This run uses the IHP SG13G2 PDK with a modified .lib file. The gates' delay, capacitance and power values were changed, so the results differ from those of the original IHP SG13G2. The other PDK files (.lef, .gds, wire RC) are unchanged.

--- src/rtl/lsu_mem_port.sv ---
// lsu_mem_port: CPU load/store port to a word memory with byte/halfword RMW stores.
// Optional LSU_ALIGN_CHECK_EN enables misaligned-access faults.
module lsu_mem_port (
    input  logic        clock,
    input  logic        resetn,
    input  logic        req,
    input  logic [2:0]  op,
    input  logic [31:0] addr,
    input  logic [31:0] wdata,
    output logic        busy,
    output logic        done,
    output logic [31:0] rdata,
    output logic        misalign,
    output logic [10:0] mem_address,
    output logic        mem_read,
    output logic        mem_write,
    output logic [31:0] mem_wdata,
    input  logic [31:0] mem_rdata
);
    localparam logic [2:0] OP_LB = 3'b000, OP_LH = 3'b001, OP_LW = 3'b010, OP_SB = 3'b011;
    localparam logic [2:0] OP_LBU = 3'b100, OP_LHU = 3'b101, OP_SH = 3'b110, OP_SW = 3'b111;

    typedef enum logic [1:0] {IDLE, READ, WRITE, RESP} state_t;
    state_t state, state_n;

    logic [2:0]  op_q;
    logic [10:0] addr_q;
    logic [31:0] wdata_q, word_q, merged, ext, rep;
    logic [7:0]  bsel;
    logic [15:0] hsel;
    logic [3:0]  lane;
    logic        fault, fault_q, accept, is_store;
    logic        unused_addr_hi;

    assign unused_addr_hi = ^addr[31:11];
    assign accept = (state == IDLE) && req;
    assign is_store = (op_q == OP_SB) || (op_q == OP_SH) || (op_q == OP_SW);

`ifdef LSU_ALIGN_CHECK_EN
    assign fault = (((op == OP_LH) || (op == OP_LHU) || (op == OP_SH)) && addr[0]) ||
                   (((op == OP_LW) || (op == OP_SW)) && (addr[1:0] != 2'b00));
    assign misalign = done && fault_q;
`else
    assign fault = 1'b0;
    assign misalign = 1'b0;
`endif

    always_ff @(posedge clock or negedge resetn) begin
        if (!resetn) begin
            state   <= IDLE;
            op_q    <= '0;
            addr_q  <= '0;
            wdata_q <= '0;
            word_q  <= '0;
            fault_q <= 1'b0;
        end else begin
            state <= state_n;
            if (accept) begin
                op_q    <= op;
                addr_q  <= addr[10:0];
                wdata_q <= wdata;
                fault_q <= fault;
            end
            if (state == READ)
                word_q <= mem_rdata;
        end
    end

    always_comb begin
        state_n = state;
        case (state)
            IDLE:  if (req) state_n = fault ? RESP : (op == OP_SW) ? WRITE : READ;
            READ:  state_n = is_store ? WRITE : RESP;
            WRITE: state_n = RESP;
            default: state_n = IDLE;
        endcase
    end

    assign busy        = state != IDLE;
    assign done        = state == RESP;
    assign mem_read    = state == READ;
    assign mem_write   = state == WRITE;
    assign mem_address = {addr_q[10:2], 2'b00};

    // Store lanes: replicate the store data so any lane can pick it up directly.
    assign rep  = (op_q == OP_SB) ? {4{wdata_q[7:0]}} : {2{wdata_q[15:0]}};
    assign lane = (op_q == OP_SB) ? (4'b0001 << addr_q[1:0]) : (addr_q[1] ? 4'b1100 : 4'b0011);

    always_comb begin
        merged = word_q;
        for (int i = 0; i < 4; i++)
            if (lane[i]) merged[8*i +: 8] = rep[8*i +: 8];
    end

    assign mem_wdata = (state == WRITE) ? ((op_q == OP_SW) ? wdata_q : merged) : '0;

    assign bsel = addr_q[1] ? (addr_q[0] ? word_q[31:24] : word_q[23:16])
                            : (addr_q[0] ? word_q[15:8] : word_q[7:0]);
    assign hsel = addr_q[1] ? word_q[31:16] : word_q[15:0];
    assign ext  = (op_q == OP_LB)  ? {{24{bsel[7]}}, bsel} :
                  (op_q == OP_LBU) ? {24'b0, bsel} :
                  (op_q == OP_LH)  ? {{16{hsel[15]}}, hsel} :
                  (op_q == OP_LHU) ? {16'b0, hsel} :
                  (op_q == OP_LW)  ? word_q : '0;
    assign rdata = (done && !fault_q) ? ext : '0;
endmodule

--- config.mk ---
export PLATFORM = ihp-sg13g2
export DESIGN_NAME = lsu_mem_port
export DESIGN_NICKNAME = d
export VERILOG_FILES = /design/src/rtl/lsu_mem_port.sv
export SDC_FILE = /design/constraint.sdc
export NUM_CORES = 1
export LEC_CHECK = 0
export BUFFER_PORTS_ARGS = -buffer_cell sg13g2_buf_2
export CAP_MARGIN = 15
export CELL_PAD_IN_SITES_DETAIL_PLACEMENT = 0
export CELL_PAD_IN_SITES_GLOBAL_PLACEMENT = 1
export CORE_MARGIN = 20
export CORE_UTILIZATION = 45
export CTS_BUF_LIST = sg13g2_buf_4
export DETAILED_ROUTE_END_ITERATION = 12
export LIB_FILES = /design/modified/sg13g2_stdcell_typ_1p20V_25C.lib
export PLACE_DENSITY = 0.93
export SYNTH_ARGS = -nofsm -noshare
export SYNTH_HDL_FRONTEND = slang
export SYNTH_SLANG_ARGS = --single-unit
--- constraint.sdc ---
create_clock -name clock -period 3.3 [get_ports clock]
set_input_delay 0.66 -clock clock [delete_from_list [all_inputs] [get_ports clock]]
set_output_delay 0.66 -clock clock [all_outputs]
set_load 0.01 [all_outputs]
--- ihp-sg13g2_excerpts/config.mk ---
# Some lines of ihp-sg13g2/config.mk
# A value set with ?= is a default, which the design's own settings replace.
export DONT_USE_CELLS += \
sg13g2_lgcp_1 \
sg13g2_sighold \
sg13g2_slgcp_1 \
sg13g2_dfrbp_2
export IO_PLACER_V ?= Metal2
export IO_PLACER_H ?= Metal3
export MIN_ROUTING_LAYER    ?= Metal2
export MAX_ROUTING_LAYER    ?= Metal5
--- ihp-sg13g2_excerpts/tech.lef ---
# Some lines of ihp-sg13g2/lef/sg13g2_tech.lef
LAYER Metal1
  TYPE ROUTING ;
  DIRECTION HORIZONTAL ;
  PITCH 0.42 ;
  WIDTH 0.16 ;
END Metal1
LAYER Metal2
  TYPE ROUTING ;
  DIRECTION VERTICAL ;
  PITCH 0.48 ;
  WIDTH 0.20 ;
END Metal2
LAYER Metal3
  TYPE ROUTING ;
  DIRECTION HORIZONTAL ;
  PITCH 0.42 ;
  WIDTH 0.20 ;
END Metal3
LAYER Metal4
  TYPE ROUTING ;
  DIRECTION VERTICAL ;
  PITCH 0.48 ;
  WIDTH 0.20 ;
END Metal4
LAYER Metal5
  TYPE ROUTING ;
  DIRECTION HORIZONTAL ;
  PITCH 0.42 ;
  WIDTH 0.20 ;
END Metal5
# Some lines of ihp-sg13g2/lef/sg13g2_stdcell.lef
SITE CoreSite
  CLASS CORE ;
  SIZE 0.48 BY 3.78 ;
END CoreSite
--- ihp-sg13g2_excerpts/setRC.tcl ---
# Some lines of ihp-sg13g2/setRC.tcl
# kohm/um and pF/um, for estimates until the routed wires are extracted.
set_layer_rc -layer Metal2 -resistance 2.53519E-03 -capacitance 1.69121E-04
set_layer_rc -layer Metal3 -resistance 1.54329E-03 -capacitance 1.82832E-04
set_layer_rc -layer Metal4 -resistance 6.31424E-04 -capacitance 1.66454E-04
set_layer_rc -layer Metal5 -resistance 6.84051E-04 -capacitance 8.57431E-05
set_wire_rc -signal -resistance 2.07259E-03 -capacitance 1.73072E-04
set_wire_rc -clock -resistance 2.48603E-03 -capacitance 1.44812E-04
--- ihp-sg13g2_excerpts/modified/cells.lib ---
/* modified .lib: these are not the original PDK's values */
/* Excerpt of the modified library that the flow read. It holds, for a selection of cell families,
   the type with the most instances after synthesis of run 1. It also covers part of the worst setup
   path after layout of run 1. Delay tables are given for some arcs of that path, cut to the rows
   and columns near its slews and loads. The other tables are samples, cut to their first index
   points. Everything else is left out. */
/* /design/modified/sg13g2_stdcell_typ_1p20V_25C.lib (modified) */
library (sg13g2_stdcell_typ_1p20V_25C) {
  delay_model : table_lookup;
  capacitive_load_unit (1,pf);
  leakage_power_unit : "1pW";
  time_unit : "1ns";
  voltage_unit : "1V";
  input_threshold_pct_fall : 50;
  input_threshold_pct_rise : 50;
  nom_voltage : 1.2;
  output_threshold_pct_fall : 50;
  output_threshold_pct_rise : 50;
  slew_lower_threshold_pct_fall : 20;
  slew_lower_threshold_pct_rise : 20;
  slew_upper_threshold_pct_fall : 80;
  slew_upper_threshold_pct_rise : 80;
  power_lut_template (POWER_7x7ds1) {
    variable_1 : input_transition_time;
    variable_2 : total_output_net_capacitance;
  }
  lu_table_template (TIMING_DELAY_7x7ds1) {
    variable_1 : input_net_transition;
    variable_2 : total_output_net_capacitance;
  }
  power_lut_template (passive_POWER_7x1ds1) {
    variable_1 : input_transition_time;
  }
  cell (sg13g2_a21oi_1) {
    area : 9.072;
    cell_leakage_power : 62.9624;
    pin (Y) {
      direction : "output";
      function : "!((A1*A2)+B1)";
      max_capacitance : 0.3;
      timing () {
        related_pin : "A1";
        timing_sense : negative_unate;
        timing_type : combinational;
        cell_rise (TIMING_DELAY_7x7ds1) {
          index_1 ("0.0186, 0.0966, 0.174");
          index_2 ("0.001, 0.0234");
          values ( \
            "0.0483175, 0.184064", \
            "0.0748272, 0.217497", \
            "0.0893387, 0.245606" \
          );
        }
      }
      internal_power () {
        related_pin : "B1";
        rise_power (POWER_7x7ds1) {
          index_1 ("0.0186, 0.0966, 0.174");
          index_2 ("0.001, 0.0234");
          values ( \
            "0.00185202, 0.00222153", \
            "0.00180293, 0.00201601", \
            "0.0019301, 0.00195279" \
          );
        }
      }
    }
    pin (A1) {
      direction : "input";
      capacitance : 0.00346601;
      rise_capacitance : 0.00343381;
      fall_capacitance : 0.00349821;
    }
    pin (A2) {
      direction : "input";
      capacitance : 0.00350691;
      rise_capacitance : 0.00356019;
      fall_capacitance : 0.00345363;
    }
    pin (B1) {
      direction : "input";
      capacitance : 0.00331003;
      rise_capacitance : 0.00339112;
      fall_capacitance : 0.00322896;
    }
  }
  cell (sg13g2_and2_1) {
    area : 9.072;
    cell_leakage_power : 52.2918;
    pin (X) {
      direction : "output";
      function : "(A*B)";
      max_capacitance : 0.3;
    }
    pin (A) {
      direction : "input";
      capacitance : 0.0020849;
      rise_capacitance : 0.00208638;
      fall_capacitance : 0.00208341;
    }
    pin (B) {
      direction : "input";
      capacitance : 0.00207962;
      rise_capacitance : 0.00212339;
      fall_capacitance : 0.00203585;
    }
  }
  cell (sg13g2_and3_1) {
    area : 12.7008;
    pin (X) {
      direction : "output";
      function : "(A*B*C)";
      max_capacitance : 0.3;
      timing () {
        related_pin : "B";
        timing_sense : positive_unate;
        timing_type : combinational;
        cell_rise (TIMING_DELAY_7x7ds1) {
          index_1 ("0.0966, 0.174, 0.3294");
          index_2 ("0.001, 0.0234, 0.039, 0.0648");
          values ( \
            "0.116803, 0.185372, 0.2251, 0.289718", \
            "0.1373, 0.207368, 0.247185, 0.311983", \
            "0.167874, 0.240743, 0.28047, 0.345365" \
          );
        }
      }
    }
    pin (A) {
      direction : "input";
      capacitance : 0.00207929;
      rise_capacitance : 0.00207345;
      fall_capacitance : 0.00208512;
    }
    pin (B) {
      direction : "input";
      capacitance : 0.00206182;
      rise_capacitance : 0.00209635;
      fall_capacitance : 0.00202728;
    }
    pin (C) {
      direction : "input";
      capacitance : 0.00206843;
      rise_capacitance : 0.00211282;
      fall_capacitance : 0.00202405;
    }
  }
  cell (sg13g2_buf_1) {
    area : 7.2576;
    cell_leakage_power : 54.0553;
    pin (X) {
      direction : "output";
      function : "A";
      max_capacitance : 0.3;
      timing () {
        related_pin : "A";
        timing_sense : positive_unate;
        timing_type : combinational;
        cell_rise (TIMING_DELAY_7x7ds1) {
          index_1 ("0.0186, 0.0966, 0.174");
          index_2 ("0.0234, 0.039, 0.0648");
          values ( \
            "0.159135, 0.21927, 0.31853", \
            "0.205935, 0.266167, 0.365272", \
            "0.235675, 0.295793, 0.395065" \
          );
        }
      }
    }
    pin (A) {
      direction : "input";
      capacitance : 0.00181071;
      rise_capacitance : 0.00183418;
      fall_capacitance : 0.00178724;
    }
  }
  cell (sg13g2_buf_2) {
    area : 9.072;
    pin (X) {
      direction : "output";
      function : "A";
      max_capacitance : 0.6;
      timing () {
        related_pin : "A";
        timing_sense : positive_unate;
        timing_type : combinational;
        cell_fall (TIMING_DELAY_7x7ds1) {
          index_1 ("0.0186, 0.0966, 0.174");
          index_2 ("0.001, 0.0468");
          values ( \
            "0.0842458, 0.169144", \
            "0.134314, 0.221006", \
            "0.167231, 0.256552" \
          );
        }
      }
    }
    pin (A) {
      direction : "input";
      capacitance : 0.00209541;
      rise_capacitance : 0.0021304;
      fall_capacitance : 0.00206042;
    }
  }
  cell (sg13g2_dfrbpq_1) {
    area : 48.9888;
    cell_leakage_power : 245.048;
    pin (Q) {
      direction : "output";
      function : "IQ";
      max_capacitance : 0.3;
      timing () {
        related_pin : "CLK";
        timing_sense : non_unate;
        timing_type : rising_edge;
        cell_rise (TIMING_DELAY_7x7ds1) {
          index_1 ("0.0186, 0.0966");
          index_2 ("0.001, 0.0234");
          values ( \
            "0.146933, 0.208263", \
            "0.18225, 0.24412" \
          );
        }
      }
    }
    pin (CLK) {
      direction : "input";
      capacitance : 0.0025758;
      rise_capacitance : 0.0027615;
      fall_capacitance : 0.00235916;
      internal_power () {
        rise_power (passive_POWER_7x1ds1) {
          index_1 ("0.0186, 0.0966, 0.174");
          values ( \
            "0.00673855, 0.0065029, 0.00651901" \
          );
        }
      }
    }
    pin (D) {
      direction : "input";
      capacitance : 0.00132025;
      rise_capacitance : 0.00131086;
      fall_capacitance : 0.00132964;
    }
    pin (RESET_B) {
      direction : "input";
      capacitance : 0.00473059;
      rise_capacitance : 0.00473983;
      fall_capacitance : 0.00472289;
    }
    ff (IQ,IQN) {
      clear : "RESET_B'";
      clocked_on : "CLK";
      next_state : "D";
    }
  }
  cell (sg13g2_inv_1) {
    area : 5.4432;
    cell_leakage_power : 31.5016;
    pin (Y) {
      direction : "output";
      function : "!(A)";
      max_capacitance : 0.3;
      timing () {
        related_pin : "A";
        timing_sense : negative_unate;
        timing_type : combinational;
        cell_rise (TIMING_DELAY_7x7ds1) {
          index_1 ("0.0186, 0.0966, 0.174");
          index_2 ("0.001, 0.0234");
          values ( \
            "0.0320809, 0.132439", \
            "0.0621401, 0.198711", \
            "0.0771565, 0.251207" \
          );
        }
      }
    }
    pin (A) {
      direction : "input";
      capacitance : 0.00306817;
      rise_capacitance : 0.00312354;
      fall_capacitance : 0.00301281;
    }
  }
  cell (sg13g2_mux2_1) {
    area : 18.144;
    cell_leakage_power : 169.974;
    pin (X) {
      direction : "output";
      function : "(!S*A0)+(S*A1)";
      max_capacitance : 0.3;
      timing () {
        related_pin : "A0";
        timing_sense : positive_unate;
        timing_type : combinational;
        cell_rise (TIMING_DELAY_7x7ds1) {
          index_1 ("0.0186, 0.0966, 0.174");
          index_2 ("0.001, 0.0234, 0.039");
          values ( \
            "0.0816506, 0.154637, 0.200513", \
            "0.118354, 0.191684, 0.23766", \
            "0.14333, 0.217583, 0.263707" \
          );
        }
      }
      internal_power () {
        related_pin : "S";
        rise_power (POWER_7x7ds1) {
          index_1 ("0.0186, 0.0966, 0.174");
          index_2 ("0.001, 0.0234");
          values ( \
            "0.00453838, 0.00472868", \
            "0.00449272, 0.00467336", \
            "0.00447712, 0.00462236" \
          );
        }
      }
    }
    pin (A0) {
      direction : "input";
      capacitance : 0.00294738;
      rise_capacitance : 0.00299239;
      fall_capacitance : 0.00290236;
    }
    pin (A1) {
      direction : "input";
      capacitance : 0.00305769;
      rise_capacitance : 0.00310251;
      fall_capacitance : 0.00301286;
    }
    pin (S) {
      direction : "input";
      capacitance : 0.00535333;
      rise_capacitance : 0.00540239;
      fall_capacitance : 0.00530427;
    }
  }
  cell (sg13g2_nand2_1) {
    area : 7.2576;
    cell_leakage_power : 59.3093;
    pin (Y) {
      direction : "output";
      function : "!(A*B)";
      max_capacitance : 0.3;
    }
    pin (A) {
      direction : "input";
      capacitance : 0.00230874;
      rise_capacitance : 0.00234211;
      fall_capacitance : 0.00227538;
    }
    pin (B) {
      direction : "input";
      capacitance : 0.0023825;
      rise_capacitance : 0.00247682;
      fall_capacitance : 0.00228816;
    }
  }
  cell (sg13g2_nand3_1) {
    area : 9.072;
    pin (Y) {
      direction : "output";
      function : "!(A*B*C)";
      max_capacitance : 0.3;
      timing () {
        related_pin : "A";
        timing_sense : negative_unate;
        timing_type : combinational;
        cell_fall (TIMING_DELAY_7x7ds1) {
          index_1 ("0.0186, 0.0966, 0.174");
          index_2 ("0.001, 0.0234");
          values ( \
            "0.0399759, 0.164021", \
            "0.0631727, 0.197544", \
            "0.0779262, 0.229619" \
          );
        }
      }
    }
    pin (A) {
      direction : "input";
      capacitance : 0.00230382;
      rise_capacitance : 0.00233259;
      fall_capacitance : 0.00227504;
    }
    pin (B) {
      direction : "input";
      capacitance : 0.00240759;
      rise_capacitance : 0.00249193;
      fall_capacitance : 0.00232326;
    }
    pin (C) {
      direction : "input";
      capacitance : 0.00238334;
      rise_capacitance : 0.0024802;
      fall_capacitance : 0.00228647;
    }
  }
  cell (sg13g2_nor2_2) {
    area : 10.8864;
    pin (Y) {
      direction : "output";
      function : "!(A+B)";
      max_capacitance : 0.3;
      timing () {
        related_pin : "B";
        timing_sense : negative_unate;
        timing_type : combinational;
        cell_fall (TIMING_DELAY_7x7ds1) {
          index_1 ("0.0966, 0.174, 0.3294, 0.6408");
          index_2 ("0.001, 0.0234, 0.039");
          values ( \
            "0.0621996, 0.14015, 0.176198", \
            "0.0782167, 0.181711, 0.227821", \
            "0.0975306, 0.24207, 0.303557", \
            "0.121989, 0.326104, 0.414266" \
          );
        }
      }
    }
    pin (A) {
      direction : "input";
      capacitance : 0.00533905;
      rise_capacitance : 0.00529699;
      fall_capacitance : 0.00538112;
    }
    pin (B) {
      direction : "input";
      capacitance : 0.00515597;
      rise_capacitance : 0.00529103;
      fall_capacitance : 0.00502091;
    }
  }
  cell (sg13g2_nor3_1) {
    area : 9.072;
    cell_leakage_power : 43.7387;
    pin (Y) {
      direction : "output";
      function : "!(A+B+C)";
      max_capacitance : 0.3;
    }
    pin (A) {
      direction : "input";
      capacitance : 0.0027701;
      rise_capacitance : 0.00273252;
      fall_capacitance : 0.00280767;
    }
    pin (B) {
      direction : "input";
      capacitance : 0.00278048;
      rise_capacitance : 0.00277164;
      fall_capacitance : 0.00278933;
    }
    pin (C) {
      direction : "input";
      capacitance : 0.00266686;
      rise_capacitance : 0.00273809;
      fall_capacitance : 0.00259563;
    }
  }
  cell (sg13g2_o21ai_1) {
    area : 9.072;
    cell_leakage_power : 50.656;
    pin (Y) {
      direction : "output";
      function : "!((A1+A2)*B1)";
      max_capacitance : 0.3;
      timing () {
        related_pin : "A1";
        timing_sense : negative_unate;
        timing_type : combinational;
        cell_rise (TIMING_DELAY_7x7ds1) {
          index_1 ("0.0186, 0.0966");
          index_2 ("0.001, 0.0234");
          values ( \
            "0.0634994, 0.212446", \
            "0.0905809, 0.24323" \
          );
        }
      }
    }
    pin (A1) {
      direction : "input";
      capacitance : 0.00364127;
      rise_capacitance : 0.00374131;
      fall_capacitance : 0.00354123;
    }
    pin (A2) {
      direction : "input";
      capacitance : 0.00360785;
      rise_capacitance : 0.00380974;
      fall_capacitance : 0.00340595;
    }
    pin (B1) {
      direction : "input";
      capacitance : 0.0034664;
      rise_capacitance : 0.00356359;
      fall_capacitance : 0.00336921;
    }
  }
  cell (sg13g2_or2_1) {
    area : 9.072;
    cell_leakage_power : 48.2559;
    pin (X) {
      direction : "output";
      function : "(A+B)";
      max_capacitance : 0.3;
      timing () {
        related_pin : "A";
        timing_sense : positive_unate;
        timing_type : combinational;
        cell_rise (TIMING_DELAY_7x7ds1) {
          index_1 ("0.0186, 0.0966");
          index_2 ("0.001, 0.0234");
          values ( \
            "0.079477, 0.172501", \
            "0.131878, 0.225639" \
          );
        }
      }
    }
    pin (A) {
      direction : "input";
      capacitance : 0.00207375;
      rise_capacitance : 0.00206581;
      fall_capacitance : 0.00208168;
    }
    pin (B) {
      direction : "input";
      capacitance : 0.00192958;
      rise_capacitance : 0.00197313;
      fall_capacitance : 0.00188603;
    }
  }
  cell (sg13g2_tielo) {
    area : 7.2576;
    cell_leakage_power : 30.081;
    pin (L_LO) {
      direction : "output";
      function : "0";
    }
  }
}
Results with the modified .lib:
The excerpt's cells in the synthesized netlist of run 1.
Instances and area: mux2_1 (count 88, total area 1596.7 um2); dfrbpq_1 (count 80, total area 3919.1 um2); a21oi_1 (count 52, total area 471.7 um2); nand2_1 (count 51, total area 370.1 um2); nand3_1 (count 50, total area 453.6 um2); nor3_1 (count 25, total area 226.8 um2); buf_1 (count 22, total area 159.7 um2); buf_2 (count 13, total area 117.9 um2); o21ai_1 (count 12, total area 108.9 um2); inv_1 (count 4, total area 21.8 um2); and2_1 (count 3, total area 27.2 um2); nor2_2 (count 2, total area 21.8 um2); and3_1 (count 1, total area 12.7 um2); or2_1 (count 1, total area 9.1 um2); tielo (count 1, total area 7.3 um2); types not in the excerpt (14) (count 96, total area 1277.0 um2); total (count 501, total area 8801.3 um2).

Worst setup path after layout of run 1, arc by arc. With extracted wires. A load is pins plus wire; the timer also models wire resistance, so a delay can differ from the table's value at that load.

Kind: flip-flop to output port. Launch clock arrival: 0.4026 ns.

Arc by arc: dfrbpq_1 (arc CLK -> Q, edges rise -> rise, wire delay to the input 0.0000 ns, input transition 0.0682 ns, fanout 5, load capacitance 0.0202 pF, cell delay 0.2219 ns, arrival at the output 0.6245 ns); buf_1 (arc A -> X, edges rise -> rise, wire delay to the input 0.0002 ns, input transition 0.0840 ns, fanout 7, load capacitance 0.0246 pF, cell delay 0.2029 ns, arrival at the output 0.8277 ns); and3_1 (arc B -> X, edges rise -> rise, wire delay to the input 0.0002 ns, input transition 0.1472 ns, fanout 8, load capacitance 0.0285 pF, cell delay 0.2126 ns, arrival at the output 1.0405 ns); buf_1 (arc A -> X, edges rise -> rise, wire delay to the input 0.0004 ns, input transition 0.1145 ns, fanout 8, load capacitance 0.0465 pF, cell delay 0.3013 ns, arrival at the output 1.3421 ns); nor2_2 (arc B -> Y, edges rise -> fall, wire delay to the input 0.0005 ns, input transition 0.2677 ns, fanout 4, load capacitance 0.0121 pF, cell delay 0.1533 ns, arrival at the output 1.4959 ns); buf_1 (arc A -> X, edges fall -> fall, wire delay to the input 0.0001 ns, input transition 0.1102 ns, fanout 6, load capacitance 0.0187 pF, cell delay 0.1848 ns, arrival at the output 1.6808 ns); buf_1 (arc A -> X, edges fall -> fall, wire delay to the input 0.0001 ns, input transition 0.0930 ns, fanout 8, load capacitance 0.0272 pF, cell delay 0.2055 ns, arrival at the output 1.8865 ns); nand3_1 (arc A -> Y, edges fall -> rise, wire delay to the input 0.0001 ns, input transition 0.1249 ns, fanout 1, load capacitance 0.0047 pF, cell delay 0.0624 ns, arrival at the output 1.9489 ns); nand3_1 (arc A -> Y, edges rise -> fall, wire delay to the input 0.0001 ns, input transition 0.0683 ns, fanout 1, load capacitance 0.0089 pF, cell delay 0.1008 ns, arrival at the output 2.0498 ns); buf_2 (arc A -> X, edges fall -> fall, wire delay to the input 0.0002 ns, input transition 0.0906 ns, fanout 1, load capacitance 0.0124 pF, cell delay 0.1519 ns, arrival at the output 2.2018 ns).

Data arrival time: 2.2019 ns. Data required time: 2.6400 ns. Path slack: 0.4381 ns.

Results with the modified .lib:
==> flow_summary.ini, run 1 <==
[yosys]
yosys.area.top_type_share_pct = 44.5
synth_seq_cells = 80
synth_area_sq_mm = 0.00880
yosysTopAreaCell = dfrbpq_1
synth.distinct_cells = 29
synth_commonest_cells = mux2_1, dfrbpq_1, a21oi_1, nand2_1, nand3_1
synth_most_common_cell = mux2_1
yosysWarnings = 1
ys_seq_area_share_pct = 44.5
synth_area_leaders = dfrbpq_1, mux2_1, a21oi_1
postSynthAreaPerCell_sq_um = 17.6
synthesis.instances = 501
synthFlopType = dfrbpq_1

[floorplan]
nWellTaps = 0
start_util_pct = 46.3
dieArea_sq_mm = 0.0323
io_pins = 182
die_y_um = 180
core_area_sq_mm = 0.0190
fp-row-count = 36
die-width_um = 180

[place]
pre_cts_ws_ps = 917
dpl_cell_area_sq_mm = 0.00991
dp_hpwl_mm = 17.9
gp_congestion = 0.540
dp.cells = 662
io_buffers = 157

[timing]
fin_crit_sh_pct = 86.7
worst_pin_slew_ps = 358
drv_fanout = 1
finClkSkew_ps = 14.5
maxSlewHeadroom_pct = 85.7
holdWs_ps = 313
setup_slack_ps = 438
slew_violations = 0
rsz0062_at_grt = no
fmax_mhz = 349
setup_viol = 0
setup_tns_ps = 0
post-route-min-period_ps = 2860
hold_viol = 0

[clock_tree]
clkTransAtPathRegs_ps = 70
cts_sinks = 80
cts_tree = done
cts_buffers = 17
cts_hold_buf = 0
clock-root-buffer = buf_4
cts_resized = 0
cts_setup_buffers = 0
clkLatencyLatePin_ps = 400
cts_htree_levels = 4
clockBufferDepth = 2

[min_path]
min_path_type = reg -> reg
hp-start = addr_q[7]$_DFFE_PN0P_

[routing]
routed_via_density = 6.25
wirelength_metal2_mm = 10.4
antenna_left = 0
drt-wirelength-per-cell_um = 31.3
metal4WireLength_mm = 1.05
wl_mm = 21.2
drt-initial-drc-count = 279
drt_pass1_iterations = 4
wl_metal3_mm = 9.82
via_count = 4241
drc = 0

[power]
ir_worst_vdd_mv = 7.00
p_leak_nw = 322
power_mw = 3.57
power.density_mw_per_mm2 = 352

[cells_and_area]
synthToLayoutAreaGrowth_pct = 15.4
postLayoutCellArea_sq_mm = 0.0102
layout.nets = 783
fin_cells = 679
utilization_pct = 53.4
drive_above_1_share_pct = 28.1
diodes = 0

[worst_setup_path]
critPathCaptureType = primary output
start_kind = flop
timing.rr.start = state[0]$_DFFE_PN0P_
critPathMaxFanout = 8
startpoint = op_q[0]$_DFFE_PN0P_
crit_arrival_ps = 2200
crit_type = reg -> out
cp.required_ps = 2640

[grt]
grt_pass1_wl_mm = 31.0
grt_pass1_vias = 4387
grt_overflow = 0
antenna_found_initial = 0
track_usage_pct = 8.83
grt_max_degree = 17

[run_status]
status = finished, violations left
violations = fanout limit

[run]
cap_violations = 0
-- power by group --
part	internal (mW)	switching (mW)
combinational	0.642	1.07
clock	0.144	0.196
sequential	1.21	0.315
-- metal layers --
metal	vias up	part of all wire (%)	GRT usage (%)
Metal5	-	0	0
Metal2	1895	49	20.6
Metal3	163	46	14.8
Metal1	2183	-	-
Metal4	0	5.0	0.622
-- final timing paths --
path / end / slack [ps] / depth (start not counted)
worst max-delay path: mem_wdata[10] / 440 / 9
worst min register to register: addr_q[7]$_DFFE_PN0P_ / 310 / 1
min in group asynchronous: word_q[11]$_DFFE_PN0P_ / 540 / 1
max in group asynchronous: word_q[0]$_DFFE_PN0P_ / 1810 / 4
worst min-delay path: addr_q[7]$_DFFE_PN0P_ / 310 / 1
worst max register to register: word_q[13]$_DFFE_PN0P_ / 1620 / 4
-- critical path, stage by stage (launching register included) --
cell      delay, ps
dfrbpq_1        220
buf_1           200
and3_1          210
buf_1           300
nor2_2          150
buf_1           180
buf_1           210
nand3_1          60
nand3_1         100
buf_2           150
-- flip-flops by register name, indices dropped and copies added (netlist names) --
register	count
op_q	3
word_q	32
addr_q	11
wdata_q	32
state	2
-- area by class of cell --
class | count | area, sq um
Timing Repair Buffer | 218 | 1870
Sequential cell | 80 | 3920
Multi-Input combinational cell | 356 | 4070
Fill cell | 1069 | 8850
Inverter | 5 | 29.0
Clock buffer | 17 | 247
Tie cell | 3 | 21.8
-- kinds of logic (layout without fill, tap and decap cells) --
kind of cell / Yosys count / after routing / synth area share, %
AO/OA/AOI/OAI: 88 / 88 / 10.1
multiplexers: 88 / 88 / 18.1
flip-flops: 80 / 80 / 44.5
other: 1 / 3 / 0.0825
buffers and inverters: 64 / 240 / 9.17
AND/OR/NAND/NOR: 180 / 180 / 17.9
-- placed cells by master (no fill, tap or decap), types with 2 or more instances in the layout --
master / Yosys / layout
and2_1: 3 / 3
dfrbpq_1: 80 / 80
a21o_1: 2 / 2
tielo: 1 / 3
buf_1: 22 / 60
a22oi_1: 9 / 9
buf_2: 13 / 158
inv_1: 4 / 4
o21ai_1: 12 / 12
a21oi_1: 52 / 52
nor3_1: 25 / 25
nor2b_1: 3 / 3
mux2_1: 88 / 88
nand3_1: 50 / 50
buf_4: 12 / 17
a21oi_2: 12 / 12
nor2_1: 4 / 4
nand2b_1: 21 / 21
nand4_1: 17 / 17
nand2_1: 51 / 51
nor2_2: 2 / 2
Power figures use the tool's default switching activity.
==> inputs of run 2 (changes only) <==
==> constraint.sdc (replaced) <==
create_clock -name clock -period 3.3 [get_ports clock]
set_input_delay 0.165 -clock clock [delete_from_list [all_inputs] [get_ports clock]]
set_output_delay 0.165 -clock clock [all_outputs]
set_load 0.01 [all_outputs]
Results with the modified .lib:
==> run 2 against run 1 <==
Compared with the run above:
- the flow still finishes with violations (fanout limit)
- fmax is 19% higher
- sequential power hardly changed
- final area is 13% higher
- routed wire length is 5.5% higher
- worst setup slack better by 460 ps
- die area stayed put
- hold slack better by 0.73 ps
==> flow_summary.ini, run 2 (synthesis gave the netlist of run 1 again) <==
[clock_tree]
clockBufferDepth = 2
cts_resized = 0
clkLatencyLatePin_ps = 410
cts_buffers = 17
clkTransAtPathRegs_ps = 60
clock-root-buffer = buf_4
cts_sinks = 80
cts_htree_levels = 4
cts_tree = done

[routing]
wl_metal3_mm = 10.1
routed_via_density = 6.01
antenna_left = 0
wirelength_metal2_mm = 11.1
drc = 0
metal4WireLength_mm = 1.28
drt-wirelength-per-cell_um = 29.5
wl_mm = 22.4
via_count = 4576
drt-initial-drc-count = 258
drt_pass1_iterations = 5

[cells_and_area]
postLayoutCellArea_sq_mm = 0.0115
final_cell_mix = buf_2, mux2_1, dlygate4sd3_1
diodes = 0
layout.nets = 865
largest_registers = wdata_q: 32 flops, word_q: 32 flops, addr_q: 11 flops
synthToLayoutAreaGrowth_pct = 30.4
final_common_cell = buf_2
drive_above_1_share_pct = 25.0
fin_cells = 761

[floorplan]
start_util_pct = 46.3
dieArea_sq_mm = 0.0323
nWellTaps = 0
io_pins = 182
fp-row-count = 36
core_area_sq_mm = 0.0190
die_y_um = 180
die-width_um = 180

[worst_setup_path]
max_stage_delay_ps = 270
critPathCaptureType = primary output
crit_type = reg -> out
startpoint = op_q[1]$_DFFE_PN0P_
cp.depth = 9
critical_path.top_delay_family = buffers and inverters
crit_arrival_ps = 2240
r2r_cells = 4
critPathMaxFanout = 8
start_kind = flop
critical_path_buf_inv_count = 5
cp_slowest_cell = buf_1
cp.required_ps = 3130
timing.rr.start = state[0]$_DFFE_PN0P_
crit_top_cell = buf_1
cp_cell_sequence = buf_1 > and3_1 > buf_1 > nor2_2 > buf_1 > buf_1 > nand3_1 > nand3_1 > buf_2

[power]
p_clk_share_pct = 9.4
power_switching_mw = 1.59
power.density_mw_per_mm2 = 315
intPower_mw = 2.03
swShare_pct = 43.8
p_leak_nw = 293
power_mw = 3.62
power_frac_comb_pct = 48.7
pwr-share-seq_pct = 41.8
ir_worst_vdd_mv = 9.45

[timing]
post-route-min-period_ps = 2400
setup_tns_ps = 0
finClkSkew_ps = 7.66
setup_viol = 0
fin_crit_sh_pct = 72.7
worst_pin_slew_ps = 415
rsz0062_at_grt = no
setup_slack_ps = 900
drv_fanout = 1
maxSlewHeadroom_pct = 83.5
slew_violations = 0
fmax_mhz = 417
hold_viol = 0

[place]
io_buffers = 157
dp_hpwl_mm = 18.2
dp.cells = 663
gp_congestion = 0.550
pre_cts_ws_ps = 1340
dpl_cell_area_sq_mm = 0.00991

[run]
cap_violations = 0

[grt]
grt_max_degree = 17
grt_pass1_wl_mm = 33.2
grt_pass1_vias = 4622
grt_overflow = 0
antenna_found_initial = 0
track_usage_pct = 9.40

[min_path]
hp-start = addr_q[5]$_DFFE_PN0P_
min_path_type = reg -> reg
hold_path_depth = 1

[run_status]
status = finished, violations left
violations = fanout limit
==> run 2: cell types whose count changed in the layout (fill, tap and decap cells not counted), sizes merged <==
cell	delta
dlygate4sd3	+81
buf	+1
==> run 2: path summary, 6_finish.rpt <==
| kind | end | slack, ps |
|---|---|---|
| min in group asynchronous | addr_q[2]$_DFFE_PN0P_ | 500 |
| min | addr_q[5]$_DFFE_PN0P_ | 310 |
| max | mem_wdata[10] | 900 |
| max reg2reg | word_q[24]$_DFFE_PN0P_ | 1570 |
| max in group asynchronous | word_q[5]$_DFFE_PN0P_ | 1780 |
| min reg2reg | addr_q[5]$_DFFE_PN0P_ | 310 |
==> run 2: layer usage <==
layer / vias to the layer above / track usage, % / share of wire (%)
Metal1: 2357 / - / -
Metal2: 2043 / 22.9 / 49
Metal3: 172 / 14.7 / 45
Metal4: 4 / 0.989 / 5.7
Metal5: - / 0 / 0.018
==> run 2: area by class of cell <==
class / count / area, sq um
fill: 982 / 7530
clock buffer: 17 / 247
multi-input combinational: 356 / 4070
inverter: 5 / 29.0
sequential: 80 / 3920
tie: 3 / 21.8
timing repair buffer: 300 / 3200
==> run 2: stage by stage <==
| step | utilization (%) | hold WS [ps] |
|---|---|---|
| after floorplan | - | 256 |
| after detailed placement | 52.1 | 298 |
| after global routing | 60.4 | 326 |
| after CTS | 60.3 | 14.2 |
| after global placement | 52.1 | 282 |
| final | 60.4 | 314 |
==> run 2: what timing repair did <==
| action | CTS | global route |
|---|---|---|
| hold buffers | 80 | 1 |
| setup buffers | 0 | 0 |
| endpoints found under the hold margin | 82 | 1 |
==> run 2: power by group through the flow <==
stage	Clock (mW)	Sequential (mW)	Combinational, mW
2_1_floorplan	0	1.38	1.31
3_3_place_gp	0	1.52	1.65
3_5_place_dp	0	1.54	1.71
4_1_cts	0.354	1.52	1.77
5_1_grt	0.391	1.57	1.96
6_report	0.342	1.51	1.76
==> inputs of run 3 (changes only) <==
--- a/config.mk
+++ b/config.mk
@@ -10,11 +10,11 @@
 export CELL_PAD_IN_SITES_DETAIL_PLACEMENT = 0
 export CELL_PAD_IN_SITES_GLOBAL_PLACEMENT = 1
 export CORE_MARGIN = 20
-export CORE_UTILIZATION = 45
+export CORE_UTILIZATION = 42
 export CTS_BUF_LIST = sg13g2_buf_4
 export DETAILED_ROUTE_END_ITERATION = 12
 export LIB_FILES = /design/modified/sg13g2_stdcell_typ_1p20V_25C.lib
-export PLACE_DENSITY = 0.93
+export PLACE_DENSITY = 0.87
 export SYNTH_ARGS = -nofsm -noshare
 export SYNTH_HDL_FRONTEND = slang
 export SYNTH_SLANG_ARGS = --single-unit
==> constraint.sdc (replaced) <==
create_clock -name clock -period 2.45 [get_ports clock]
set_input_delay 0.1225 -clock clock [delete_from_list [all_inputs] [get_ports clock]]
set_output_delay 0.1225 -clock clock [all_outputs]
set_load 0.01 [all_outputs]
Results with the modified .lib:
==> run 3 against run 2 <==
Compared with the run above:
- routed wire length shrank 0.11%
- register-to-register slack worse by 750 ps
- highest routed layer is now Metal4
- first-iteration DRC count decreased by 13%
- clock power rose by 33%
- final area is 0.13% lower
- total power grew 35%
- the run still ends with fanout limit unresolved
==> flow_summary.ini, run 3 (synthesis gave the netlist of run 1 again) <==
[run_status]
status = finished, violations left
violations = fanout limit

[grt]
grt_overflow = 0
antenna_found_initial = 0
grt_max_degree = 17
track_usage_pct = 8.79
grt_pass1_vias = 4740
grt_pass1_wl_mm = 33.2

[cells_and_area]
area.sequential_sq_mm = 0.00392
diodes = 0
synthToLayoutAreaGrowth_pct = 30.3
layout.nets = 864
multi_input_area_sq_mm = 0.00407
drive_above_1_share_pct = 25.1
final_common_cell = buf_2
final_cell_mix = buf_2, mux2_1, dfrbpq_1, dlygate4sd3_1, buf_1
largest_registers = wdata_q: 32 flops, word_q: 32 flops, addr_q: 11 flops
utilization_pct = 56.7
nFillCells = 1070

[worst_setup_path]
cp_cell_sequence = buf_1 > and3_1 > buf_1 > buf_1 > nor3_1 > nor3_1 > buf_2
critPathMaxFanout = 8
r2r_setup_slack_ps = 820
start_kind = flop
cp.required_ps = 2330
cp_slowest_cell = nor3_1
critical_path.top_delay_family = buffers and inverters
max_stage_delay_ps = 280
crit_arrival_ps = 2080
critical_path_buf_inv_count = 4
crit_type = reg -> out
critPathCaptureType = primary output
crit_top_cell = buf_1

[clock_tree]
clkLatencyLatePin_ps = 400
clockBufferDepth = 2
cts_htree_levels = 4
cts_tree = done
clkTransAtPathRegs_ps = 60
clock-root-buffer = buf_4
cts_sinks = 80
cts_buffers = 17
cts_setup_buffers = 0

[power]
power.density_mw_per_mm2 = 426
pwr-share-seq_pct = 42.3
swShare_pct = 43.8
ir_worst_vdd_mv = 6.46
p_leak_nw = 335
intPower_mw = 2.74
power_frac_comb_pct = 48.4
power_switching_mw = 2.14
p_clk_share_pct = 9.3

[floorplan]
core_area_sq_mm = 0.0202
die_y_um = 185
nWellTaps = 0
dieArea_sq_mm = 0.0341
start_util_pct = 43.6
io_pins = 182
die-width_um = 185
fp-row-count = 37

[timing]
setup_viol = 0
fmax_mhz = 453
drv_fanout = 1
hold_viol = 0
slew_violations = 0
worst_pin_slew_ps = 581
setup_tns_ps = 0
finClkSkew_ps = 6.86
maxSlewHeadroom_pct = 76.8
post-route-min-period_ps = 2210
rsz0062_at_grt = no
fin_crit_sh_pct = 90.1

[routing]
antenna_left = 0
via_count = 4557
wl_mm = 22.4
drc = 0
wl_metal3_mm = 10.1
drt-initial-drc-count = 225
drt-wirelength-per-cell_um = 29.5
wirelength_metal2_mm = 11.2
metal4WireLength_mm = 1.03
drt_pass1_iterations = 5
routed_via_density = 6.00

[place]
gp_congestion = 0.562
io_buffers = 157
dp_hpwl_mm = 18.3

[min_path]
min_path_type = in -> async

[run]
cap_violations = 0
-- run 3: timing repair --
item,CTS,global route
gates resized for setup,0,0
hold buffers,80,0
hold endpoints to repair,80,0
-- run 3: power by group through the flow --
stage	logic [mW]	registers (mW)	clock network (mW)
4_1_cts	2.36	2.07	0.469
6_report	2.36	2.06	0.455
5_1_grt	2.64	2.15	0.510
2_1_floorplan	1.77	1.86	0
3_3_place_gp	2.23	2.07	0
3_5_place_dp	2.29	2.09	0
-- run 3: metal layers --
metal,global-route usage (%),share of wire [%],up-vias
Metal3,13.8,45,153
Metal4,0.545,4.6,0
Metal2,21.8,50,2058
Metal5,0,0,-
Metal1,-,-,2346
-- run 3: layout make-up --
class                   count  area share (%)
inverters                   5           0.253
tie cells                   3           0.190
clock buffers              17            2.15
flip-flops and latches     80            34.2
repair buffers            299            27.8
multi-input cells         356            35.5
-- run 3: per-stage QoR --
stage,total power [mW],std cells,hold WS [ps],area (sq um),setup slack [ps]
after global routing,5.30,760,18.7,11500,20.8
after global placement,4.30,663,281,9910,752
after floorplan,3.62,503,214,8820,1230
after CTS,4.90,760,34.6,11500,241
final,4.88,760,50.8,11500,243
after detailed placement,4.38,663,288,9910,693
-- run 3: final timing paths --
| path | from | endpoint | depth (start not counted) |
|---|---|---|---|
| hold reg to reg | state[0]$_DFFE_PN0P_ | state[0]$_DFFE_PN0P_ | 1 |
| setup / recovery | op_q[0]$_DFFE_PN0P_ | mem_wdata[17] | 7 |
| min in group clock | state[0]$_DFFE_PN0P_ | state[0]$_DFFE_PN0P_ | 1 |
| setup reg to reg | state[0]$_DFFE_PN0P_ | word_q[8]$_DFFE_PN0P_ | 4 |
| max in group asynchronous | resetn | word_q[17]$_DFFE_PN0P_ | 4 |
| hold / removal | resetn | addr_q[4]$_DFFE_PN0P_ | 1 |
